File: src/rtl/apb_uart_fifo.sv
// ---------------------------------------------------------------------------
// apb_uart_fifo
//   APB-attached UART with a TX FIFO and an RX FIFO. Software pushes
//   characters through DATA, reads received characters back through DATA,
//   watches flags in STATUS, configures the line in CTRL and sets the bit
//   period in BAUD_DIV (bit period = BAUD_DIV+1 pclk cycles).
//
//   Ports
//     pclk, prst          single clock, asynchronous active-high reset
//     paddr .. pwdata     APB request (only paddr[3:2] decoded)
//     pready, prdata,     APB response (zero wait states)
//     pslverr
//     rx                  serial input, asynchronous to pclk
//     tx                  serial output, idle high
//     uart_irq            registered level interrupt
// ---------------------------------------------------------------------------
module apb_uart_fifo #(
  parameter int ADDR_WIDTH  = 32,
  parameter int DATA_WIDTH  = 8,
  parameter int FIFO_DEPTH  = 8,
  parameter int CLK_FREQ_HZ = 125000000,
  parameter int BAUDRATE    = 9600
) (
  input  logic                  pclk,
  input  logic                  prst,
  input  logic [ADDR_WIDTH-1:0] paddr,
  input  logic                  pselx,
  input  logic                  penable,
  input  logic                  pwrite,
  input  logic [31:0]           pwdata,
  output logic                  pready,
  output logic [31:0]           prdata,
  output logic                  pslverr,
  input  logic                  rx,
  output logic                  tx,
  output logic                  uart_irq
);

  localparam int PW = $clog2(FIFO_DEPTH);
  localparam int BW = 3;
  localparam logic [BW-1:0] LAST_BIT  = BW'(DATA_WIDTH - 1);
  localparam logic [15:0]   RESET_DIV = 16'(CLK_FREQ_HZ / BAUDRATE - 1);

  typedef enum logic [2:0] {IDLE, START, DATA, PARITY, STOP} uartState_t;

  // -------------------------------------------------------------------------
  // Configuration and sticky status registers
  // -------------------------------------------------------------------------
  logic [5:0]  r_ctrl;
  logic [15:0] r_baudDiv;
  logic        r_parityErr;
  logic        r_frameErr;
  logic        r_overrun;
  logic        r_irq;

  logic w_txEn, w_rxEn, w_parityEn, w_parityOdd, w_rxIrqEn, w_txIrqEn;
  assign w_txEn      = r_ctrl[0];
  assign w_rxEn      = r_ctrl[1];
  assign w_parityEn  = r_ctrl[2];
  assign w_parityOdd = r_ctrl[3];
  assign w_rxIrqEn   = r_ctrl[4];
  assign w_txIrqEn   = r_ctrl[5];

  // -------------------------------------------------------------------------
  // APB decode
  // -------------------------------------------------------------------------
  logic w_access, w_wr, w_rd;
  logic w_selData, w_selStatus, w_selCtrl, w_selBaud;
  assign w_access    = pselx & penable;
  assign w_wr        = w_access & pwrite;
  assign w_rd        = w_access & ~pwrite;
  assign w_selData   = (paddr[3:2] == 2'd0);
  assign w_selStatus = (paddr[3:2] == 2'd1);
  assign w_selCtrl   = (paddr[3:2] == 2'd2);
  assign w_selBaud   = (paddr[3:2] == 2'd3);
  assign pready      = 1'b1;

  logic w_unused;
  assign w_unused = ^{paddr[ADDR_WIDTH-1:4], paddr[1:0], pwdata[31:16]};

  // -------------------------------------------------------------------------
  // TX FIFO: pointers carry one extra wrap bit so full and empty are exact
  // -------------------------------------------------------------------------
  logic [DATA_WIDTH-1:0] r_txMem [FIFO_DEPTH];
  logic [PW:0]           r_txWptr, r_txRptr;
  logic                  w_txEmpty, w_txFull, w_txPush, w_txPushReq, w_txPop;
  logic [DATA_WIDTH-1:0] w_txHead;

  assign w_txEmpty   = (r_txWptr == r_txRptr);
  assign w_txFull    = (r_txWptr[PW] != r_txRptr[PW]) &&
                       (r_txWptr[PW-1:0] == r_txRptr[PW-1:0]);
  assign w_txHead    = r_txMem[r_txRptr[PW-1:0]];
  assign w_txPushReq = w_wr & w_selData;
  // A pop in the same cycle frees a slot, so a push into a full FIFO is kept
  assign w_txPush    = w_txPushReq & (~w_txFull | w_txPop);

  always_ff @(posedge pclk or posedge prst) begin
    if (prst) begin
      r_txWptr <= '0;
      r_txRptr <= '0;
    end else begin
      if (w_txPush) r_txWptr <= r_txWptr + 1'b1;
      if (w_txPop)  r_txRptr <= r_txRptr + 1'b1;
    end
  end

  always_ff @(posedge pclk) begin
    if (w_txPush) r_txMem[r_txWptr[PW-1:0]] <= pwdata[DATA_WIDTH-1:0];
  end

  // -------------------------------------------------------------------------
  // RX FIFO
  // -------------------------------------------------------------------------
  logic [DATA_WIDTH-1:0] r_rxMem [FIFO_DEPTH];
  logic [PW:0]           r_rxWptr, r_rxRptr;
  logic                  w_rxEmpty, w_rxFull, w_rxPush, w_rxPopReq, w_rxPop;
  logic [DATA_WIDTH-1:0] w_rxHead;
  logic                  r_rxPushReq;
  logic [DATA_WIDTH-1:0] r_rxData;

  assign w_rxEmpty  = (r_rxWptr == r_rxRptr);
  assign w_rxFull   = (r_rxWptr[PW] != r_rxRptr[PW]) &&
                      (r_rxWptr[PW-1:0] == r_rxRptr[PW-1:0]);
  assign w_rxHead   = r_rxMem[r_rxRptr[PW-1:0]];
  assign w_rxPopReq = w_rd & w_selData;
  assign w_rxPop    = w_rxPopReq & ~w_rxEmpty;
  assign w_rxPush   = r_rxPushReq & (~w_rxFull | w_rxPop);

  always_ff @(posedge pclk or posedge prst) begin
    if (prst) begin
      r_rxWptr <= '0;
      r_rxRptr <= '0;
    end else begin
      if (w_rxPush) r_rxWptr <= r_rxWptr + 1'b1;
      if (w_rxPop)  r_rxRptr <= r_rxRptr + 1'b1;
    end
  end

  always_ff @(posedge pclk) begin
    if (w_rxPush) r_rxMem[r_rxWptr[PW-1:0]] <= r_rxData;
  end

  // -------------------------------------------------------------------------
  // TX FSM. The divisor is latched at every bit boundary so a BAUD_DIV write
  // never stretches or truncates the bit already on the line.
  // -------------------------------------------------------------------------
  uartState_t            r_txState, w_txStateNext;
  logic [15:0]           r_txCnt, w_txCntNext;
  logic [15:0]           r_txDiv, w_txDivNext;
  logic [BW-1:0]         r_txBit, w_txBitNext;
  logic [DATA_WIDTH-1:0] r_txData;
  logic                  r_tx, w_txOutNext;
  logic                  w_txBitEnd, w_txParity, w_txBusy;

  assign w_txBitEnd = (r_txCnt == r_txDiv);
  assign w_txParity = (^r_txData) ^ w_parityOdd;
  assign w_txBusy   = (r_txState != IDLE);
  assign tx         = r_tx;

  always_ff @(posedge pclk or posedge prst) begin
    if (prst) begin
      r_txState <= IDLE;
      r_txCnt   <= '0;
      r_txDiv   <= RESET_DIV;
      r_txBit   <= '0;
      r_txData  <= '0;
      r_tx      <= 1'b1;
    end else begin
      r_txState <= w_txStateNext;
      r_txCnt   <= w_txCntNext;
      r_txDiv   <= w_txDivNext;
      r_txBit   <= w_txBitNext;
      r_tx      <= w_txOutNext;
      if (w_txPop) r_txData <= w_txHead;
    end
  end

  // tx is registered from the next-state decode, so the line changes on the
  // same edge the FSM enters each state.
  always_comb begin
    w_txStateNext = r_txState;
    w_txCntNext   = r_txCnt + 16'd1;
    w_txDivNext   = r_txDiv;
    w_txBitNext   = r_txBit;
    w_txOutNext   = r_tx;
    w_txPop       = 1'b0;
    case (r_txState)
      IDLE: begin
        w_txCntNext = '0;
        w_txDivNext = r_baudDiv;
        w_txBitNext = '0;
        w_txOutNext = 1'b1;
        if (w_txEn && !w_txEmpty) begin
          w_txPop       = 1'b1;
          w_txStateNext = START;
          w_txOutNext   = 1'b0;
        end
      end
      START: begin
        if (w_txBitEnd) begin
          w_txStateNext = DATA;
          w_txCntNext   = '0;
          w_txDivNext   = r_baudDiv;
          w_txBitNext   = '0;
          w_txOutNext   = r_txData[0];
        end
      end
      DATA: begin
        if (w_txBitEnd) begin
          w_txCntNext = '0;
          w_txDivNext = r_baudDiv;
          if (r_txBit == LAST_BIT) begin
            if (w_parityEn) begin
              w_txStateNext = PARITY;
              w_txOutNext   = w_txParity;
            end else begin
              w_txStateNext = STOP;
              w_txOutNext   = 1'b1;
            end
          end else begin
            w_txBitNext = r_txBit + BW'(1);
            w_txOutNext = r_txData[r_txBit + BW'(1)];
          end
        end
      end
      PARITY: begin
        if (w_txBitEnd) begin
          w_txStateNext = STOP;
          w_txCntNext   = '0;
          w_txDivNext   = r_baudDiv;
          w_txOutNext   = 1'b1;
        end
      end
      STOP: begin
        if (w_txBitEnd) begin
          w_txStateNext = IDLE;
          w_txCntNext   = '0;
          w_txDivNext   = r_baudDiv;
          w_txOutNext   = 1'b1;
        end
      end
      default: begin
        w_txStateNext = IDLE;
        w_txOutNext   = 1'b1;
      end
    endcase
  end

  // -------------------------------------------------------------------------
  // RX synchronizer and falling-edge detect
  // -------------------------------------------------------------------------
  logic r_rxSync1, r_rxSync2, r_rxPrev;
  logic w_rxLine, w_rxFall;
  assign w_rxLine = r_rxSync2;
  assign w_rxFall = r_rxPrev & ~r_rxSync2;

  always_ff @(posedge pclk or posedge prst) begin
    if (prst) begin
      r_rxSync1 <= 1'b1;
      r_rxSync2 <= 1'b1;
      r_rxPrev  <= 1'b1;
    end else begin
      r_rxSync1 <= rx;
      r_rxSync2 <= r_rxSync1;
      r_rxPrev  <= r_rxSync2;
    end
  end

  // -------------------------------------------------------------------------
  // RX FSM. START samples at half a bit; every later sample is a full bit
  // later, which lands mid-bit. A char found bad is never pushed.
  // -------------------------------------------------------------------------
  uartState_t            r_rxState, w_rxStateNext;
  logic [15:0]           r_rxCnt, w_rxCntNext;
  logic [15:0]           r_rxDiv, w_rxDivNext;
  logic [BW-1:0]         r_rxBit, w_rxBitNext;
  logic [DATA_WIDTH-1:0] w_rxDataNext;
  logic                  r_rxParBad, w_rxParBadNext;
  logic                  w_rxPushReqNext, w_parSet, w_frameSet;
  logic                  w_rxBitEnd, w_rxParityExp;

  assign w_rxBitEnd    = (r_rxCnt == r_rxDiv);
  assign w_rxParityExp = (^r_rxData) ^ w_parityOdd;

  always_ff @(posedge pclk or posedge prst) begin
    if (prst) begin
      r_rxState   <= IDLE;
      r_rxCnt     <= '0;
      r_rxDiv     <= RESET_DIV;
      r_rxBit     <= '0;
      r_rxData    <= '0;
      r_rxParBad  <= 1'b0;
      r_rxPushReq <= 1'b0;
    end else begin
      r_rxState   <= w_rxStateNext;
      r_rxCnt     <= w_rxCntNext;
      r_rxDiv     <= w_rxDivNext;
      r_rxBit     <= w_rxBitNext;
      r_rxData    <= w_rxDataNext;
      r_rxParBad  <= w_rxParBadNext;
      r_rxPushReq <= w_rxPushReqNext;
    end
  end

  always_comb begin
    w_rxStateNext   = r_rxState;
    w_rxCntNext     = r_rxCnt + 16'd1;
    w_rxDivNext     = r_rxDiv;
    w_rxBitNext     = r_rxBit;
    w_rxDataNext    = r_rxData;
    w_rxParBadNext  = r_rxParBad;
    w_rxPushReqNext = 1'b0;
    w_parSet        = 1'b0;
    w_frameSet      = 1'b0;
    case (r_rxState)
      IDLE: begin
        w_rxCntNext = '0;
        w_rxDivNext = r_baudDiv;
        if (w_rxEn && w_rxFall) begin
          w_rxStateNext  = START;
          w_rxParBadNext = 1'b0;
        end
      end
      START: begin
        if (r_rxCnt == (r_rxDiv >> 1)) begin
          w_rxCntNext = '0;
          w_rxDivNext = r_baudDiv;
          w_rxBitNext = '0;
          // A line already back high was only a glitch
          w_rxStateNext = w_rxLine ? IDLE : DATA;
        end
      end
      DATA: begin
        if (w_rxBitEnd) begin
          w_rxCntNext           = '0;
          w_rxDivNext           = r_baudDiv;
          w_rxDataNext[r_rxBit] = w_rxLine;
          if (r_rxBit == LAST_BIT) begin
            w_rxStateNext = w_parityEn ? PARITY : STOP;
          end else begin
            w_rxBitNext = r_rxBit + BW'(1);
          end
        end
      end
      PARITY: begin
        if (w_rxBitEnd) begin
          w_rxCntNext   = '0;
          w_rxDivNext   = r_baudDiv;
          w_rxStateNext = STOP;
          if (w_rxLine != w_rxParityExp) begin
            w_parSet       = 1'b1;
            w_rxParBadNext = 1'b1;
          end
        end
      end
      STOP: begin
        if (w_rxBitEnd) begin
          w_rxCntNext   = '0;
          w_rxDivNext   = r_baudDiv;
          w_rxStateNext = IDLE;
          if (!w_rxLine) begin
            w_frameSet = 1'b1;
          end else if (!r_rxParBad) begin
            w_rxPushReqNext = 1'b1;
          end
        end
      end
      default: begin
        w_rxStateNext = IDLE;
      end
    endcase
  end

  // -------------------------------------------------------------------------
  // Register writes and sticky errors. A new error in the same cycle as a
  // write-1-to-clear wins, so no event is ever silently lost.
  // -------------------------------------------------------------------------
  logic [2:0] w_clr;
  logic       w_overSet;
  assign w_clr     = (w_wr && w_selStatus) ? pwdata[7:5] : 3'b000;
  assign w_overSet = r_rxPushReq & ~w_rxPush;

  always_ff @(posedge pclk or posedge prst) begin
    if (prst) begin
      r_ctrl      <= 6'h03;
      r_baudDiv   <= RESET_DIV;
      r_parityErr <= 1'b0;
      r_frameErr  <= 1'b0;
      r_overrun   <= 1'b0;
    end else begin
      if (w_wr && w_selCtrl) r_ctrl    <= pwdata[5:0];
      if (w_wr && w_selBaud) r_baudDiv <= pwdata[15:0];
      r_parityErr <= (r_parityErr & ~w_clr[0]) | w_parSet;
      r_frameErr  <= (r_frameErr  & ~w_clr[1]) | w_frameSet;
      r_overrun   <= (r_overrun   & ~w_clr[2]) | w_overSet;
    end
  end

  logic [7:0] w_status;
  assign w_status = {r_overrun, r_frameErr, r_parityErr, w_txBusy,
                     w_txFull, w_txEmpty, w_rxFull, w_rxEmpty};

  // Interrupt is registered from the current flags
  always_ff @(posedge pclk or posedge prst) begin
    if (prst) begin
      r_irq <= 1'b0;
    end else begin
      r_irq <= (w_rxIrqEn & (~w_rxEmpty | r_parityErr | r_frameErr | r_overrun)) |
               (w_txIrqEn & w_txEmpty & ~w_txBusy);
    end
  end
  assign uart_irq = r_irq;

  // -------------------------------------------------------------------------
  // Read mux and error response
  // -------------------------------------------------------------------------
  always_comb begin
    prdata = '0;
    if (w_rd) begin
      case (paddr[3:2])
        2'd0:    prdata = w_rxEmpty ? 32'd0 : 32'(w_rxHead);
        2'd1:    prdata = 32'(w_status);
        2'd2:    prdata = 32'(r_ctrl);
        default: prdata = 32'(r_baudDiv);
      endcase
    end
  end

  assign pslverr = (w_txPushReq & ~w_txPush) | (w_rxPopReq & w_rxEmpty);

endmodule

File: config.mk
export PLATFORM = asap7
export DESIGN_NAME = apb_uart_fifo
export DESIGN_NICKNAME = d
export VERILOG_FILES = /design/src/rtl/apb_uart_fifo.sv
export SDC_FILE = /design/constraint.sdc
export NUM_CORES = 1
export LEC_CHECK = 0
export ABC_AREA = 1
export BUFFER_PORTS_ARGS = -buffer_cell BUFx4_ASAP7_75t_R
export CAP_MARGIN = 10
export CORE_ASPECT_RATIO = 1.1
export CORE_UTILIZATION = 45
export CORNER = BC
export CTS_CLUSTER_DIAMETER = 8
export DETAILED_ROUTE_END_ITERATION = 8
export PLACE_DENSITY = 0.73
export REMOVE_ABC_BUFFERS = 1
export SYNTH_ARGS = -nofsm -noshare
export SYNTH_HDL_FRONTEND = slang
export SYNTH_SLANG_ARGS = --single-unit
File: constraint.sdc
# times in ps, capacitances in fF
create_clock -name pclk -period 515 [get_ports pclk]
set_input_delay 51.5 -clock pclk [delete_from_list [all_inputs] [get_ports pclk]]
set_output_delay 51.5 -clock pclk [all_outputs]
set_load 0.5 [all_outputs]
File: asap7_excerpts/config.mk
# Excerpt of asap7/config.mk
# A value set with ?= is a default, which the design's own settings replace.
export DONT_USE_CELLS          = *x1p*_ASAP7* *xp*_ASAP7*
export DONT_USE_CELLS          += SDF* ICG*
export MIN_ROUTING_LAYER       ?= M2
export MIN_CLK_ROUTING_LAYER   ?= M4
export MAX_ROUTING_LAYER       ?= M7
File: asap7_excerpts/tech.lef
# Excerpt of asap7/lef/asap7_tech_1x_201209.lef
LAYER M2
  TYPE ROUTING ;
  DIRECTION HORIZONTAL ;
  WIDTH 0.018 ;
  PITCH 0.045 0.036 ;
END M2
LAYER M3
  TYPE ROUTING ;
  DIRECTION VERTICAL ;
  PITCH 0.036 ;
  WIDTH 0.018 ;
END M3
LAYER M4
  TYPE ROUTING ;
  DIRECTION HORIZONTAL ;
  PITCH 0.048 ;
  WIDTH 0.024 ;
END M4
LAYER M5
  TYPE ROUTING ;
  DIRECTION VERTICAL ;
  PITCH 0.048 ;
  WIDTH 0.024 ;
END M5
LAYER M6
  TYPE ROUTING ;
  DIRECTION HORIZONTAL ;
  PITCH 0.064 ;
  WIDTH 0.032 ;
END M6
LAYER M7
  TYPE ROUTING ;
  DIRECTION VERTICAL ;
  PITCH 0.064 ;
  WIDTH 0.032 ;
  TYPE ROUTING ;
  DIRECTION VERTICAL ;
END M7
# Excerpt of asap7/lef/asap7sc7p5t_28_R_1x_220121a.lef
SITE asap7sc7p5t
  CLASS CORE ;
  SIZE 0.054 BY 0.270 ;
END asap7sc7p5t
File: asap7_excerpts/setRC.tcl
# Excerpt of asap7/setRC.tcl
# Resistance in kohm and capacitance in fF, per um of wire. Final timing uses extracted values instead.
set_layer_rc -layer M2 -resistance 4.62311E-02 -capacitance 1.84542E-01
set_layer_rc -layer M3 -resistance 3.63251E-02 -capacitance 1.53955E-01
set_layer_rc -layer M4 -resistance 2.03083E-02 -capacitance 1.89434E-01
set_layer_rc -layer M5 -resistance 1.93005E-02 -capacitance 1.71593E-01
set_layer_rc -layer M6 -resistance 1.18619E-02 -capacitance 1.76146E-01
set_layer_rc -layer M7 -resistance 1.25311E-02 -capacitance 1.47030E-01
set_wire_rc -signal -resistance 3.23151E-02 -capacitance 1.73323E-01
set_wire_rc -clock -resistance 5.13971E-02 -capacitance 1.44549E-01
File: asap7_excerpts/cells.lib
/* An excerpt, not the whole library; the values are those that the flow read. It holds, for a
   selection of cell families, the type with the most instances after synthesis of the first run.
   Some cells of the worst setup path after synthesis of the first run are included. Some of that
   path's arcs have their delay table, with only the index points near the path's slews and loads.
   All files have the units and conditions of the first. Everything else is left out. */
/* asap7/lib/NLDM/asap7sc7p5t_AO_RVT_FF_nldm_211120.lib.gz */
library (asap7sc7p5t_AO_RVT_FF_nldm_211120) {
  delay_model : table_lookup;
  capacitive_load_unit (1,ff);
  leakage_power_unit : "1pW";
  time_unit : "1ps";
  voltage_unit : "1V";
  input_threshold_pct_fall : 50;
  input_threshold_pct_rise : 50;
  nom_temperature : 0;
  nom_voltage : 0.77;
  output_threshold_pct_fall : 50;
  output_threshold_pct_rise : 50;
  slew_lower_threshold_pct_fall : 10;
  slew_lower_threshold_pct_rise : 10;
  slew_upper_threshold_pct_fall : 90;
  slew_upper_threshold_pct_rise : 90;
  operating_conditions (PVT_0P77V_0C) {
    process : 1;
    temperature : 0;
    voltage : 0.77;
  }
  lu_table_template (delay_template_7x7_x1) {
    variable_1 : input_net_transition;
    variable_2 : total_output_net_capacitance;
  }
  cell (AOI211x1_ASAP7_75t_R) {
    area : 0.17496;
    pin (Y) {
      direction : output;
      function : "(!A1 * !B * !C) + (!A2 * !B * !C)";
      timing () {
        related_pin : "A2";
        timing_sense : negative_unate;
        timing_type : combinational;
        cell_fall (delay_template_7x7_x1) {
          index_1 ("10, 20, 40, 80");
          index_2 ("1.44, 2.88, 5.76, 11.52");
          values ( \
            "16.0339, 21.8739, 33.5663, 56.4637", \
            "18.989, 24.9554, 36.5249, 59.4617", \
            "24.2984, 31.0471, 42.5583, 65.7453", \
            "31.3689, 39.9187, 54.432, 78.178" \
          );
        }
      }
    }
    pin (A1) {
      direction : input;
      capacitance : 0.91577;
      rise_capacitance : 0.9071;
      fall_capacitance : 0.91577;
    }
    pin (A2) {
      direction : input;
      capacitance : 0.997;
      rise_capacitance : 0.981187;
      fall_capacitance : 0.997;
    }
    pin (B) {
      direction : input;
      capacitance : 0.975073;
      rise_capacitance : 0.958762;
      fall_capacitance : 0.975073;
    }
    pin (C) {
      direction : input;
      capacitance : 1.05968;
      rise_capacitance : 1.05968;
      fall_capacitance : 1.05803;
    }
  }
}
/* asap7/lib/NLDM/asap7sc7p5t_INVBUF_RVT_FF_nldm_220122.lib.gz */
library (asap7sc7p5t_INVBUF_RVT_FF_nldm_211120) {
  lu_table_template (delay_template_7x7_x1) {
    variable_1 : input_net_transition;
    variable_2 : total_output_net_capacitance;
  }
  cell (BUFx4f_ASAP7_75t_R) {
    area : 0.11664;
    pin (Y) {
      direction : output;
      function : "A";
      timing () {
        related_pin : "A";
        timing_sense : positive_unate;
        timing_type : combinational;
        cell_rise (delay_template_7x7_x1) {
          index_1 ("40, 80");
          index_2 ("11.52, 23.04");
          values ( \
            "26.6022, 34.4183", \
            "31.3138, 39.1636" \
          );
        }
      }
    }
    pin (A) {
      direction : input;
      capacitance : 1.08995;
      rise_capacitance : 1.08995;
      fall_capacitance : 1.08939;
    }
  }
  cell (BUFx6f_ASAP7_75t_R) {
    area : 0.1458;
    pin (Y) {
      direction : output;
      function : "A";
      timing () {
        related_pin : "A";
        timing_sense : positive_unate;
        timing_type : combinational;
        cell_fall (delay_template_7x7_x1) {
          index_1 ("20, 40, 80, 160");
          index_2 ("5.76, 11.52");
          values ( \
            "18.0847, 20.795", \
            "22.59, 25.426", \
            "28.9333, 31.9833", \
            "37.8226, 41.1084" \
          );
        }
      }
    }
    pin (A) {
      direction : input;
      capacitance : 1.33316;
      rise_capacitance : 1.33316;
      fall_capacitance : 1.32962;
    }
  }
  cell (INVx1_ASAP7_75t_R) {
    area : 0.04374;
    leakage_power () {
      value : 32.6162;
    }
    pin (Y) {
      direction : output;
      function : "!A";
    }
    pin (A) {
      direction : input;
      capacitance : 0.683716;
      rise_capacitance : 0.683678;
      fall_capacitance : 0.683716;
    }
  }
}
/* asap7/lib/NLDM/asap7sc7p5t_OA_RVT_FF_nldm_211120.lib.gz */
library (asap7sc7p5t_OA_RVT_FF_nldm_211120) {
  cell (OAI21x1_ASAP7_75t_R) {
    area : 0.11664;
    leakage_power () {
      value : 91.5746;
    }
    pin (Y) {
      direction : output;
      function : "(!A1 * !A2) + (!B)";
    }
    pin (A1) {
      direction : input;
      capacitance : 1.23921;
      rise_capacitance : 1.23921;
      fall_capacitance : 1.22492;
    }
    pin (A2) {
      direction : input;
      capacitance : 1.07892;
      rise_capacitance : 1.07761;
      fall_capacitance : 1.07892;
    }
    pin (B) {
      direction : input;
      capacitance : 1.37889;
      rise_capacitance : 1.37827;
      fall_capacitance : 1.37889;
    }
  }
}
/* asap7/lib/NLDM/asap7sc7p5t_SIMPLE_RVT_FF_nldm_211120.lib.gz */
library (asap7sc7p5t_SIMPLE_RVT_FF_nldm_250407) {
  lu_table_template (delay_template_7x7) {
    variable_1 : input_net_transition;
    variable_2 : total_output_net_capacitance;
  }
  cell (AND3x1_ASAP7_75t_R) {
    area : 0.08748;
    pin (Y) {
      direction : output;
      function : "(A * B * C)";
      timing () {
        related_pin : "A";
        timing_sense : positive_unate;
        timing_type : combinational;
        cell_rise (delay_template_7x7) {
          index_1 ("20, 40, 80");
          index_2 ("0.72, 1.44");
          values ( \
            "19.8466, 22.4517", \
            "23.2598, 25.891", \
            "28.0943, 30.7526" \
          );
        }
      }
    }
    pin (A) {
      direction : input;
      capacitance : 0.653322;
      rise_capacitance : 0.652422;
      fall_capacitance : 0.653322;
    }
    pin (B) {
      direction : input;
      capacitance : 0.612447;
      rise_capacitance : 0.612447;
      fall_capacitance : 0.601276;
    }
    pin (C) {
      direction : input;
      capacitance : 0.645417;
      rise_capacitance : 0.645417;
      fall_capacitance : 0.633478;
    }
  }
  cell (NAND2x1_ASAP7_75t_R) {
    area : 0.08748;
    cell_leakage_power : 73.0228;
    leakage_power () {
      value : 73.0228;
    }
    pin (Y) {
      direction : output;
      function : "(!A) + (!B)";
    }
    pin (A) {
      direction : input;
      capacitance : 1.07898;
      rise_capacitance : 1.07898;
      fall_capacitance : 1.04531;
    }
    pin (B) {
      direction : input;
      capacitance : 1.08055;
      rise_capacitance : 1.07894;
      fall_capacitance : 1.08055;
    }
  }
  cell (NAND3x1_ASAP7_75t_R) {
    area : 0.16038;
    pin (Y) {
      direction : output;
      function : "(!A) + (!B) + (!C)";
      timing () {
        related_pin : "A";
        timing_sense : negative_unate;
        timing_type : combinational;
        cell_fall (delay_template_7x7) {
          index_1 ("20, 40, 80");
          index_2 ("1.44, 2.88");
          values ( \
            "10.0802, 13.7999", \
            "12.2122, 17.1297", \
            "14.3088, 20.8648" \
          );
        }
      }
    }
    pin (A) {
      direction : input;
      capacitance : 1.42068;
      rise_capacitance : 1.41627;
      fall_capacitance : 1.42068;
    }
    pin (B) {
      direction : input;
      capacitance : 1.38196;
      rise_capacitance : 1.38196;
      fall_capacitance : 1.33708;
    }
    pin (C) {
      direction : input;
      capacitance : 1.33341;
      rise_capacitance : 1.33341;
      fall_capacitance : 1.28371;
    }
  }
  cell (NOR3x2_ASAP7_75t_R) {
    area : 0.2916;
    pin (Y) {
      direction : output;
      function : "(!A * !B * !C)";
      timing () {
        related_pin : "A";
        timing_sense : negative_unate;
        timing_type : combinational;
        cell_rise (delay_template_7x7) {
          index_1 ("5, 10, 20");
          index_2 ("11.52, 23.04, 46.08");
          values ( \
            "20.3401, 35.4644, 65.6004", \
            "21.7628, 36.9101, 67.0607", \
            "24.6814, 39.8538, 70.0062" \
          );
        }
      }
    }
    pin (A) {
      direction : input;
      capacitance : 2.90047;
      rise_capacitance : 2.90047;
      fall_capacitance : 2.88995;
    }
    pin (B) {
      direction : input;
      capacitance : 2.83544;
      rise_capacitance : 2.73629;
      fall_capacitance : 2.83544;
    }
    pin (C) {
      direction : input;
      capacitance : 2.63188;
      rise_capacitance : 2.52492;
      fall_capacitance : 2.63188;
    }
  }
}
/* asap7/lib/NLDM/asap7sc7p5t_SEQ_RVT_FF_nldm_220123.lib */
library (asap7sc7p5t_SEQ_RVT_FF_nldm_220123) {
  lu_table_template (delay_template_7x7) {
    variable_1 : input_net_transition;
    variable_2 : total_output_net_capacitance;
  }
  cell (DFFASRHQNx1_ASAP7_75t_R) {
    area : 0.37908;
    pin (QN) {
      direction : output;
      function : "IQN";
      timing () {
        related_pin : "CLK";
        timing_sense : non_unate;
        timing_type : rising_edge;
        cell_rise (delay_template_7x7) {
          index_1 ("5, 10, 20");
          index_2 ("2.88, 5.76");
          values ( \
            "46.3054, 55.9834", \
            "47.8334, 57.5094", \
            "50.5411, 60.2201" \
          );
        }
      }
    }
    pin (CLK) {
      direction : input;
      capacitance : 0.503152;
      rise_capacitance : 0.503152;
      fall_capacitance : 0.502958;
    }
    pin (D) {
      direction : input;
      capacitance : 0.623429;
      rise_capacitance : 0.623429;
      fall_capacitance : 0.620511;
    }
    pin (RESETN) {
      direction : input;
      capacitance : 0.802909;
      rise_capacitance : 0.802909;
      fall_capacitance : 0.800303;
    }
    pin (SETN) {
      direction : input;
      capacitance : 1.16446;
      rise_capacitance : 1.16211;
      fall_capacitance : 1.16446;
    }
    ff (IQN,IQNN) {
      clear : "!SETN";
      clocked_on : "CLK";
      next_state : "!D";
      preset : "!RESETN";
    }
  }
}
# Yosys cells after proc, flatten, opt, wreduce, memory -nomap -nowiden
# Memories as Yosys holds them, arrays and structs flattened. A register that Yosys moved wholly into a read port is not among the register bits.
# Index checks and enable logic that the tools add are counted.
op_classes:
  addsub: 8
  n_lt_le_gt_ge: 3
  n_eq_ne: 41
  muxes: 69
  bitwise_logic: 41
  reduce_logical: 32
op_table:
  columns: ["op", "n"]
  rows:
  - ["case mux 16 bit (3 select lines)", 3]
  - ["2-to-1 mux 16 bit", 7]
  - ["case mux 16 bit (2 select lines)", 2]
  - ["2-to-1 mux 3 bit", 19]
  - ["adder 16 x 1 -> 16 bit, second input constant", 2]
  - ["== test 16 bit", 2]
  - ["inequality test 2 bit, second input constant", 15]
  - ["case mux 3 bit (5 select lines)", 2]
  - ["2-to-1 mux 1 bit", 27]
  - ["bitwise AND 1 bit", 18]
  - ["adder 4 x 1 -> 4 bit, second input constant", 4]
  - ["== test 16 x 15 -> 1 bit", 1]
  - ["parity 8 bit", 2]
  - ["== test 3 x 2 -> 1 bit, second input constant", 4]
  - ["== test 3 bit, second input constant", 4]
  - ["AND reduction 4 bit", 3]
  - ["AND reduction 6 bit", 2]
  - ["NOT 1 bit", 11]
  - ["bitwise OR 1 bit", 10]
  - ["case mux 3 bit (3 select lines)", 1]
  - ["nonzero test 3 bit", 3]
  - ["bitwise mux 8 bit", 1]
  - ["== test 4 bit", 2]
  - ["logical AND 1 bit", 8]
  - ["other kinds (26)", 41]
word_totals:
  reg_bits: 132
  ramBits: 128
  out_inout_bits: 36
  n_memories: 2
memory_table:
  columns: ["name", "depth", "width", "read_ports", "rd_ports_with_merged_regs", "wr", "line_no", "source"]
  rows:
  - ["r_rxMem", 8, 8, 1, 0, 1, "114", "logic [DATA_WIDTH-1:0] r_rxMem [FIFO_DEPTH];"]
  - ["r_txMem", 8, 8, 1, 1, 1, "84", "logic [DATA_WIDTH-1:0] r_txMem [FIFO_DEPTH];"]

# Depth between registers and ports, before layout
# Gate-level depths: netlist of the first run.
logic_depth:
  word_depth: 10
  depth_mapped: 12
  mapped_depth_nobuf: 10

# Least setup slack after synthesis of the first run
# OpenSTA, ideal clock, no wires.
synth_path:
  kind: "reg-to-reg"
  startpoint: "register r_txState[2]"
  endpoint: "memory r_txMem[1][5]"
  t_arrival_ps: 233.6
  setup_slack_ps: 266.0
  path_stages_with_launch: 9
  path_buffers: 3
  synth_period_minus_slack_ps: 249.0
  path_cell_list: "DFFASRHQNx1 -> AND3x1 -> BUFx2 -> AOI211x1 -> BUFx6f -> NOR3x2 -> BUFx4f -> NAND3x1 -> NAND2x2"
synth_via:
  elab_chain_len: 6
synth_rtl:
  columns: ["element", "line_no", "source"]
  rows:
  - ["start, declared", "147", "uartState_t r_txState, w_txStateNext;"]
  - ["start signal, assigned", "169", "r_txState <= w_txStateNext;"]
  - ["logical NOT 3 bit", "187", "case (r_txState)"]
  - ["2-to-1 mux 1 bit", "187", null]
  - ["bitwise OR 1 bit", "95", "assign w_txPush = w_txPushReq & (~w_txFull | w_txPop);"]
  - ["bitwise AND 1 bit", "95", null]
  - ["2-to-1 mux 1 bit", "108", "if (w_txPush) r_txMem[r_txWptr[PW-1:0]] <= pwdata[DATA_WIDTH-1:0];"]
  - ["2-to-1 mux 1 bit (not written as such)", "108", null]
  - ["end, declared", "84", null]
# Every way passes these cells.

# Worst setup path in the final report of the first run
layout_path:
  startpoint: "register r_rxRptr[0]"
  endpoint: "output port prdata[1]"
layout_via:
  elab_chain_len: 4
layout_rtl:
  columns: ["element", "line_no", "source"]
  rows:
  - ["start, declared", "115", "logic [PW:0] r_rxWptr, r_rxRptr;"]
  - ["start signal, assigned", "135", "if (w_rxPop) r_rxRptr <= r_rxRptr + 1'b1;"]
  - ["memory (8 x 8 bit) (tied with other cells)", null, null]
  - ["2-to-1 mux 8 bit or logical AND 1 bit (tied branches)", "421, 122", null]
  - ["case mux 16 bit (3 select lines) *", "420", "case (paddr[3:2])"]
  - ["2-to-1 mux 16 bit *", "419", "if (w_rd) begin"]
  - ["end, declared", "32", "output logic [31:0] prdata,"]
# Mark *: on every way between the ends. The rest lies on a longest branch, timed or not.

# Cells and area after synthesis of the first run, for the excerpt's cell types
synth_cell_usage:
  columns: ["cell_type", "n", "area_um2"]
  rows:
  - ["INVx1", 222, 9.710]
  - ["OAI21x1", 197, 22.978]
  - ["NAND2x1", 194, 16.971]
  - ["DFFASRHQNx1", 140, 53.071]
  - ["NAND3x1", 72, 11.547]
  - ["AND3x1", 60, 5.249]
  - ["BUFx6f", 5, 0.729]
  - ["BUFx4f", 4, 0.467]
  - ["AOI211x1", 3, 0.525]
  - ["NOR3x2", 2, 0.583]
  - ["types not in the excerpt (31)", 816, 109.612]
  - ["total", 1715, 231.443]

# Slew, load and delay along the worst setup path after synthesis of the first run
# OpenSTA, ideal clock, no wires.
synth_path_start:
  kind: "reg-to-reg"
  launch_clk_at_ps: 0.0
synth_path_arcs:
  columns: ["cell_type", "pins", "edge_in_out", "input_slew_ps", "fanout", "load_cap_fF", "cell_delay_ps"]
  rows:
  - ["DFFASRHQNx1", "CLK -> QN", "rise -> rise", 0.0, 7, 4.65, 50.7]
  - ["AND3x1", "A -> Y", "rise -> rise", 37.5, 1, 0.58, 22.3]
  - ["BUFx2", "A -> Y", "rise -> rise", 8.9, 7, 6.87, 21.9]
  - ["AOI211x1", "A2 -> Y", "rise -> fall", 23.2, 3, 5.32, 35.7]
  - ["BUFx6f", "A -> Y", "fall -> fall", 57.6, 10, 8.60, 26.8]
  - ["NOR3x2", "A -> Y", "fall -> rise", 12.4, 8, 13.03, 24.5]
  - ["BUFx4f", "A -> Y", "rise -> rise", 45.4, 10, 14.16, 29.0]
  - ["NAND3x1", "A -> Y", "rise -> fall", 25.0, 1, 2.04, 12.3]
  - ["NAND2x2", "A -> Y", "fall -> rise", 17.8, 1, 0.62, 10.3]
synth_capture:
  t_arrival_ps: 233.6
  required_time_ps: 499.6
  setup_slack_ps: 266.0

==> summary.txt, run 1 <==
share of cells above drive strength 1 -> 16.33%
DIE HEIGHT -> 25.79 µm
routed wire length -> 4213 µm
Max-Cap Viols -> 0
vias in the first global route -> 13200
worst hold margin -> 5.390 ps
FILL cells -> 2418
Syn Area/Cell -> 0.1350 µm²
DR vias/cell -> 7.149
core area -> 506.1 µm²
relative slew slack -> 35.23%
Crit. End Element -> output pin
worst vdd ir -> 7.070 mV
worst-margin pin slew -> 207.3 ps
DRC -> 0
Synth area leaders -> DFFASRHQNx1 23%, DFFHQNx1 16%, OAI21x1 9.9%, NAND2x1 7.3%, AO21x1 7.3%
fin nets -> 1908
Post-CTS Setup Repair Bufs -> 0
M3 Resource Use GR -> 17.60%
mapped cell area -> 231.4 µm²
# setup viols final -> 0
antenna cells -> 0
Yosys warnings -> 1
Syn Inst Count -> 1715
post-DP HPWL -> 3020 µm
routing usage on M4 -> 1.872%
top-area cell type share of the netlist area -> 22.93%
die width -> 23.62 µm
M2 GRT Util -> 19.38%
CP cell instances -> BUFx3, INVx1, AO21x1, AO21x1, AO21x1, AO21x1, AOI21x1, BUFx4
drt wl/cell -> 2.076 µm
IO Pins -> 106
library cells used by synthesis -> 41
cell taking the most area after synthesis -> DFFASRHQNx1
fin crit share -> 86.98%
count of final hold-check violations -> 0
Worst Path Required -> 464 ps
clk_skew -> 9.644 ps
CTS tree -> built
slowest stage cell on the critical path -> INVx1
Overflow after GRT -> 0
Reg clk slew, reported paths -> 14 ps
share of flip-flops with an asynchronous set or reset -> 52.24%
Reg area -> 90.40 µm²
die area -> 609.1 µm²
CTS Root Cell -> BUFx8
first drt pass iteration count -> 4
Power per Cell Area -> 14500 nW/µm²
TritonCTS Buffers -> 23
Top cell by count, worst path -> AO21x1
GPL Wtd Cong -> 0.5932
Sink Count -> 268
first-pass GRT wire length -> 6682 µm
P&R area growth vs syn -> 8.133%
WP data arrival -> 396 ps
pin count of the biggest net entering global routing -> 61
status -> complete, no violations
top_reg_cell synth -> DFFASRHQNx1
FF+latch count, synth -> 268
H-tree lvl count -> 1
crit start category -> flip-flop
Final Max Tran Viols -> 0
crit-path max FO -> 31
FMAX -> 2232 MHz
Lkg Pwr -> 0.1379 µW
setup TNS -> 0 ps
Port Buf Inserts -> 42
hold crit path type -> in -> reg
Detailed Route Iter0 Violations -> 329
min cycle time layout -> 448.0 ps
busiest grt layer -> M2
Worst-Skew Late Latency -> 74 ps
area of the multi-input gates -> 120.8 µm²
sequential share of the synthesized area -> 39.06%
Max clock buf depth -> 3
std cell rows -> 87
antenna viol nets, final -> 0
DR vias -> 14510
Initial Util -> 45.73%
unrepaired setup endpoints after global routing -> false
Setup CP Type -> reg -> out
Total Routing Usage GR -> 8.285%
Max stage delay on crit path -> 81 ps
-- cell usage after synthesis, drive strengths merged (4+ instances only) --
master,n
INV,230
AND3,60
NOR2,114
XOR2,79
DFFHQN,128
OAI22,4
AND2,32
DFFASRHQN,140
NAND3,72
OAI21,197
NAND2,211
NOR3,8
BUF,115
AOI22,20
OA21,22
OR4,16
AOI21,16
AO32,8
XNOR2,34
AO21,192
-- flip-flops by register name (all words and copies together), names as in the netlist, 3 cells and up --
signal / cells
r_rxData: 8
r_rxState: 3
r_rxRptr: 4
r_rxMem: 64
r_rxCnt: 16
r_txState: 3
r_txBit: 3
r_ctrl: 6
r_txDiv: 16
r_rxBit: 3
r_rxWptr: 4
r_rxDiv: 16
r_txRptr: 4
r_txCnt: 16
r_txWptr: 4
r_baudDiv: 16
r_txMem: 64
r_txData: 8
-- cells by family after synthesis --
family	synth area share (%)
buf+inv	8.712
simple gates	22.86
flops	39.06
xor+xnor	7.843
other cells	0.03780
compound gates	21.49
-- cells in the final DEF (no fill, tap or decap), types with 4 or more instances in the layout --
| cell type | instances |
|---|---|
| XNOR2x2 | 34 |
| OA21x2 | 22 |
| AOI21x1 | 16 |
| BUFx16f | 20 |
| XOR2x2 | 77 |
| NOR2x1 | 111 |
| OAI21x1 | 197 |
| INVx6 | 5 |
| TIELOx1 | 16 |
| DFFHQNx1 | 128 |
| OR4x1 | 16 |
| NOR3x1 | 6 |
| NAND2x2 | 17 |
| BUFx2 | 8 |
| OAI22x1 | 4 |
| AND3x1 | 60 |
| AO32x1 | 8 |
| INVx1 | 221 |
| BUFx3 | 7 |
| AO21x1 | 192 |
| DFFASRHQNx1 | 140 |
| INVx2 | 6 |
| CKINVDCx6p67 | 4 |
| AOI22x1 | 20 |
| NAND2x1 | 194 |
| NAND3x1 | 72 |
| AND2x2 | 32 |
| BUFx4 | 42 |
| TIEHIx1 | 141 |
-- what timing repair did --
item	in CTS	in global routing
gates resized for setup	0	0
hold buffers	7	1
hold endpoints to repair	6	2
endpoints found under the setup margin	0	0
-- per-stage QoR --
stage               setup WS, ps  total power (µW)  util [%]  std cells  instance area (µm²)
floorplan                  62.82              2614         -       1755                228.3
global placement           151.0              2803     47.12       1979                238.5
detailed placement         149.6              2822     47.12       1979                238.5
CTS                        75.08              3637     49.43       2028                250.2
global route               50.21              3744     49.45       2029                250.3
finish                     67.03              3629     49.45       2029                250.3
-- per-layer routing --
layer | wire length, µm | vias to the layer above
M5 | 93 | 0
M1 | - | 5591
M4 | 354 | 86
M3 | 2181 | 631
M7 | 0 | -
M2 | 1584 | 8197
M6 | 0 | 0
-- power by group --
part	switching, µW	internal (µW)	total (µW)
clock network	395	428	823
logic	965	695	1660
registers	193	953	1150
total	1550	2080	3630
-- worst max-delay path: cells and delay by family (launching register included) --
family	cells	cell delay, ps
compound gates	5	97
flops	1	63
buf+inv	3	144
-- area by class of cell --
class / instances / area share, %
well taps: 174 / 2.027
clock buffers: 23 / 2.773
inverters: 230 / 4.113
flip-flops and latches: 268 / 36.12
repair buffers: 58 / 2.249
multi-input cells: 1100 / 48.27
clock inverters: 19 / 1.707
tie cells: 157 / 2.744
-- worst paths after layout --
path / depth (start not counted) / slack [ps] / start / to
worst max-delay path: 8 / 67 / r_rxRptr[0] / prdata[1]
worst min-delay path: 3 / 5 / pwdata[8] / r_baudDiv[8]
worst max register to register: 8 / 158 / r_rxRptr[1] / r_rxMem[3][2]
worst min register to register: 1 / 31 / r_baudDiv[1] / r_txDiv[1]
max in group asynchronous: 4 / 367 / prst / r_baudDiv[6]
min in group asynchronous: 3 / 11 / prst / r_txCnt[12]
No activity file was read; power rests on OpenSTA's default activity.
==> run 2, diff against run 1 <==
--- a/config.mk
+++ b/config.mk
@@ -8,6 +8,6 @@
 export ABC_AREA = 1
-export BUFFER_PORTS_ARGS = -buffer_cell BUFx4_ASAP7_75t_R
+export BUFFER_PORTS_ARGS = -buffer_cell BUFx2_ASAP7_75t_R
 export CAP_MARGIN = 10
 export CORE_ASPECT_RATIO = 1.1
-export CORE_UTILIZATION = 45
+export CORE_UTILIZATION = 53
 export CORNER = BC
@@ -15,3 +15,3 @@
 export DETAILED_ROUTE_END_ITERATION = 8
-export PLACE_DENSITY = 0.73
+export PLACE_DENSITY = 0.82
 export REMOVE_ABC_BUFFERS = 1
==> constraint.sdc (replaced) <==
# times in ps, capacitances in fF
create_clock -name pclk -period 515 [get_ports pclk]
set_input_delay 103 -clock pclk [delete_from_list [all_inputs] [get_ports pclk]]
set_output_delay 103 -clock pclk [all_outputs]
set_load 0.5 [all_outputs]
==> run 2 against run 1 <==
Effect of this change:
- via count is 0.97% lower
- largest power group unchanged
- hold slack better by 27 ps
- critical path type unchanged
- clock power fell by 9.7%
- critical endpoint is now pslverr
==> summary.txt, run 2 (same netlist as run 1, synthesis figures left out) <==
slowest stage cell on the critical path -> DFFASRHQNx1
crit-path max FO -> 19 (-39%)
Initial Util -> 53.92% (+8.2 points)
# setup viols final -> 0 (unchanged)
crit start category -> flip-flop
Post-CTS Setup Repair Bufs -> 0 (unchanged)
routed wire length -> 4093 µm (-2.8%)
IO Pins -> 106 (unchanged)
Total Routing Usage GR -> 9.347% (+1.1 points)
post-DP HPWL -> 2968 µm (-1.7%)
FMAX -> 2260 MHz (+1.2%)
std cell rows -> 80 (-8.0%)
most frequent cells in the layout -> 221 x INVx1, 197 x OAI21x1, 194 x NAND2x1
DRC -> 0 (unchanged)
worst reg2reg path depth -> 8 (unchanged)
P&R area growth vs syn -> 6.381%
die area -> 524.3 µm² (-14%)
Worst setup startpoint -> r_txRptr[0]
antenna viol nets, final -> 0 (unchanged)
status -> complete, no violations
setup TNS -> 0 ps (unchanged)
Placed Cells -> 1965 (-0.71%)
first-pass GRT wire length -> 6496 µm (-2.8%)
Setup CP Type -> reg -> out
DIE HEIGHT -> 23.92 µm (-7.2%)
WP data arrival -> 340 ps (-57 ps)
Port Buf Inserts -> 42 (unchanged)
CTS Root Cell -> BUFx8
RR Endpoint -> r_txMem[5][5]
non-filler instance count after layout -> 2001 (-1.4%)
min-delay src -> r_rxSync1
Final Max Tran Viols -> 0 (unchanged)
Max stage delay on crit path -> 87 ps (+6 ps)
Power per Cell Area -> 14390 nW/µm² (-0.72%)
CP cell instances -> XOR2x1, NOR2x2, NAND2x2, AOI211x1, AO32x1, BUFx2
reg2reg setup slack -> 133 ps (-25 ps)
share of cells above drive strength 1 -> 15.70% (-0.64 points)
post-cts sizing count -> 0 (unchanged)
pin count of the biggest net entering global routing -> 60 (-1.6%)
Lkg Pwr -> 0.1350 µW (-2.1%)
CTS tree -> built
first drt pass iteration count -> 4 (unchanged)
Max clock buf depth -> 3 (unchanged)
Max-Cap Viols -> 0 (unchanged)
min cycle time layout -> 442.5 ps (-5.446 ps)
antenna cells -> 0 (unchanged)
DR vias/cell -> 7.178 (+0.41%)
hold crit path type -> reg -> reg
Crit. End Element -> output pin
Sink Count -> 268 (unchanged)
unrepaired setup endpoints after global routing -> false
relative slew slack -> 44.44% (+9.2 points)
hold_buf cts -> 0 (-7)
Power Total -> 3544 µW (-2.3%)
die width -> 21.92 µm (-7.2%)
Critical Path End -> pslverr
TritonCTS Buffers -> 20 (-13%)
H-tree lvl count -> 1 (unchanged)
fin crit share -> 85.93% (-1.1 points)
vias in the first global route -> 13340 (+1.0%)
Core Util, Final -> 57.36% (+7.9 points)
Overflow after GRT -> 0 (unchanged)
worst vdd ir -> 5.267 mV (-25%)
reg-to-reg critical path startpoint -> r_txRptr[0]
most common cell after layout, fill and taps aside -> INVx1
core area -> 429.2 µm² (-15%)
fin nets -> 1897 (-0.58%)
Detailed Route Iter0 Violations -> 322 (-2.1%)
DR vias -> 14360 (-0.97%)
Reg clk slew, reported paths -> 15 ps (about the same)
GPL Wtd Cong -> 0.6004 (+1.2%)
drt wl/cell -> 2.045 µm (-1.5%)
clk_skew -> 8.558 ps (-1.086 ps)
count of final hold-check violations -> 0 (unchanged)
worst-margin pin slew -> 177.8 ps (-29.46 ps)
Worst-Skew Late Latency -> 71 ps (-3 ps)
Worst Path Required -> 412 ps (-52 ps)
[run 2: worst min path at each step]
stage | endpoint | slack [ps] | depth (start not counted)
after global routing | r_rxSync1 | 32 | 1
after global placement | r_rxSync2 | 32 | 1
after floorplan | r_rxSync2 | 31 | 1
after detailed placement | r_rxSync2 | 33 | 1
after CTS | r_rxSync1 | 33 | 1
final | r_rxSync2 | 32 | 1
[run 2: cell type report]
cell class	count	area (µm²)
flip-flops and latches	268	90.40
multi-input cells	1100	120.8
fillers	2040	183.0
inverters	230	10.29
tie cells	157	6.867
well taps	160	4.666
clock buffers	27	7.188
repair buffers	50	3.878
clock inverters	9	2.129
[run 2: layer usage]
| layer | GRT usage [%] | wire (µm) | up-vias | share of wire [%] |
|---|---|---|---|---|
| M4 | 1.266 | 325 | 77 | 7.9 |
| M5 | 1.640 | 107 | 0 | 2.6 |
| M2 | 20.94 | 1453 | 8042 | 35 |
| M6 | 0 | 0 | 0 | 0 |
| M3 | 21.26 | 2206 | 678 | 54 |
| M7 | 0 | 0 | - | 0 |
| M1 | - | - | 5567 | - |
[run 2: metrics by stage]
stage                     hold WS, ps  setup slack, ps  instance area (µm²)
after global placement          31.88            143.4                236.9
after global routing            31.70            63.82                246.2
final                           32.50            72.48                246.2
after detailed placement        32.88            139.3                236.9
after floorplan                 30.83            11.32                228.3
after CTS                       32.57            72.47                246.2
[run 2: where the power goes]
group	switching [µW]	leakage, µW	internal [µW]
combinational	962	0.0912	688
sequential	198	0.0356	953
clock	333	0.00824	410
[run 2: worst max-delay path, delay by kind of cell (launching register included)]
family | cells | cell delay, ps
xor+xnor | 1 | 34
simple gates | 2 | 27
buf+inv | 1 | 15
flops | 1 | 87
compound gates | 2 | 100
==> run 3, diff against run 2 <==
CTS_BUF_LIST = BUFx4_ASAP7_75t_R BUFx8_ASAP7_75t_R   (was default)
==> run 3 against run 2 <==
Effect of this change:
- maximum frequency rose by 2.2%
- largest power group unchanged
- final cell count rose by 1.2%
- clock power fell by 2.8%
- highest routed layer unchanged
- routed wire length rose by 1.1%
- first-iteration DRC count fell by 1.2%
- non-clock buffer count did not move
- cell area barely moved
- flip-flop and latch count did not move
- register-to-register slack improved by 8 ps
- sequential power barely moved
- hold slack got worse by 0.95 ps
- worst setup slack improved by 9.7 ps
- largest cell class unchanged
==> summary.txt, run 3 (same netlist as run 1, synthesis figures left out) <==
status -> complete, no violations
core area -> 429.2 µm² (unchanged)
GPL Wtd Cong -> 0.6004 (unchanged)
first drt pass iteration count -> 4 (unchanged)
CP bufs+invs -> 1 (unchanged)
M4 wire len -> 347 µm (+6.8%)
die width -> 21.92 µm (unchanged)
std cell rows -> 80 (unchanged)
routed wire length -> 4139 µm (+1.1%)
worst vdd ir -> 4.632 mV (-12%)
P&R area growth vs syn -> 6.375% (about the same)
WL M2 -> 1472 µm (+1.3%)
relative slew slack -> 40.08% (-4.4 points)
WP data arrival -> 330 ps (-10 ps)
final instance area -> 246.2 µm² (about the same)
slowest stage cell on the critical path -> DFFASRHQNx1
TritonCTS Buffers -> 34 (+70%)
M3 Wirelength -> 2187 µm (-0.86%)
pin count of the biggest net entering global routing -> 60 (unchanged)
min cycle time layout -> 432.9 ps (-9.650 ps)
Total Routing Usage GR -> 9.570% (+0.22 points)
Crit. End Element -> output pin
worst setup margin -> 82.13 ps (+9.650 ps)
CP top delay family -> compound AO/OA/AOI/OAI gates
FMAX -> 2310 MHz (+2.2%)
unrepaired setup endpoints after global routing -> false
most common cell after layout, fill and taps aside -> INVx1
Port Buf Inserts -> 42 (unchanged)
antenna cells -> 0 (unchanged)
DR vias -> 14470 (+0.74%)
Sink Count -> 268 (unchanged)
Detailed Route Iter0 Violations -> 318 (-1.2%)
die area -> 524.3 µm² (unchanged)
FILL cells -> 2065 (+1.2%)
Reg clk slew, reported paths -> 11 ps (-3 ps)
Overflow after GRT -> 0 (unchanged)
IO Pins -> 106 (unchanged)
H-tree lvl count -> 2 (+1)
share of cells above drive strength 1 -> 16.83% (+1.1 points)
Max clock buf depth -> 3 (unchanged)
DR vias/cell -> 7.143 (-0.50%)
clk_skew -> 4.340 ps (-4.218 ps)
Worst Path Required -> 412 ps (about the same)
count of final hold-check violations -> 0 (unchanged)
hold_buf cts -> 0 (unchanged)
CTS Root Cell -> BUFx8
crit start category -> flip-flop
fin crit share -> 84.05% (-1.9 points)
most frequent cells in the layout -> 221 x INVx1, 197 x OAI21x1, 194 x NAND2x1
# setup viols final -> 0 (unchanged)
vias in the first global route -> 13510 (+1.3%)
Final Max Tran Viols -> 0 (unchanged)
first-pass GRT wire length -> 6561 µm (+1.0%)
placed cell area -> 236.9 µm² (unchanged)
worst-margin pin slew -> 191.7 ps (+13.94 ps)
non-filler instance count after layout -> 2026 (+1.2%)
Power per Cell Area -> 14310 nW/µm² (-0.58%)
setup TNS -> 0 ps (unchanged)
Max-Cap Viols -> 0 (unchanged)
Setup CP Type -> reg -> out
DRC -> 0 (unchanged)
fin nets -> 1911 (+0.74%)
CTS tree -> built
antenna viol nets, final -> 0 (unchanged)
Post-CTS Setup Repair Bufs -> 0 (unchanged)
Worst-Skew Late Latency -> 63 ps (-8 ps)
Placed Cells -> 1965 (unchanged)
post-DP HPWL -> 2968 µm (unchanged)
post-cts sizing count -> 0 (unchanged)
Max stage delay on crit path -> 86 ps (about the same)
Place WS -> 139.3 ps (unchanged)
Initial Util -> 53.92% (unchanged)
crit-path max FO -> 19 (unchanged)
reg2reg setup slack -> 140 ps (+8 ps)
hold crit path type -> reg -> reg
Lkg Pwr -> 0.1344 µW (-0.44%)
CP cell instances -> XOR2x1, NOR2x2, NAND2x2, AOI211x1, AO32x1, BUFx2
DIE HEIGHT -> 23.92 µm (unchanged)
drt wl/cell -> 2.043 µm (-0.12%)
run 3: cell count changes in the layout (fill, tap and decap cells not counted), sizes merged:
cell     delta
BUF        +27
INV         +2
CKINVDC     -4
run 3: where the power goes:
group	switching [µW]	total, µW	internal [µW]
clock network	294	722	428
logic	961	1650	689
registers	198	1150	954
run 3: worst paths after layout:
path | depth (start not counted) | start | endpoint
worst min register to register | 1 | r_rxSync1 | r_rxSync2
max in group asynchronous | 3 | prst | r_rxPrev
min in group asynchronous | 2 | prst | r_txCnt[6]
worst max register to register | 8 | r_txRptr[0] | r_txMem[3][5]
worst max-delay path | 6 | r_txRptr[0] | pslverr
worst min-delay path | 1 | r_rxSync1 | r_rxSync2
run 3: metrics by stage:
stage	power [µW]	util, %	hold WS, ps
2_1_floorplan	2614	-	30.83
3_3_place_gp	2790	55.19	31.88
3_5_place_dp	2813	55.19	32.88
4_1_cts	3524	57.36	32.02
5_1_grt	3631	57.36	33.30
6_report	3523	57.36	31.55
run 3: routing by layer:
layer  vias up  global-route usage, %  share of wire (%)
M3         710                  21.20                 53
M1        5606                      -                  -
M5           0                  2.354                3.2
M2        8054                  21.07                 36
M6           0                      0                  0
M7           -                      0                  0
M4         101                  1.792                8.4
run 3: worst reg2reg max path, stage by stage (launching register included):
cell and delay [ps]:
DFFASRHQNx1 86, XOR2x1 38, NOR2x2 16, NAND2x2 11, AOI211x1 65, NOR3x2 69
BUFx3 51, NAND3x1 28, NAND2x2 8
run 3: cell type report:
type | count | area (µm²) | share of cell area (%)
multi-input cells | 1100 | 120.8 | 49.06
flip-flops and latches | 268 | 90.40 | 36.72
inverters | 230 | 10.29 | 4.181
clock buffers | 54 | 8.573 | 3.482
tie cells | 157 | 6.867 | 2.789
well taps | 160 | 4.666 | 1.895
repair buffers | 50 | 3.878 | 1.575
clock inverters | 7 | 0.7290 | 0.2961
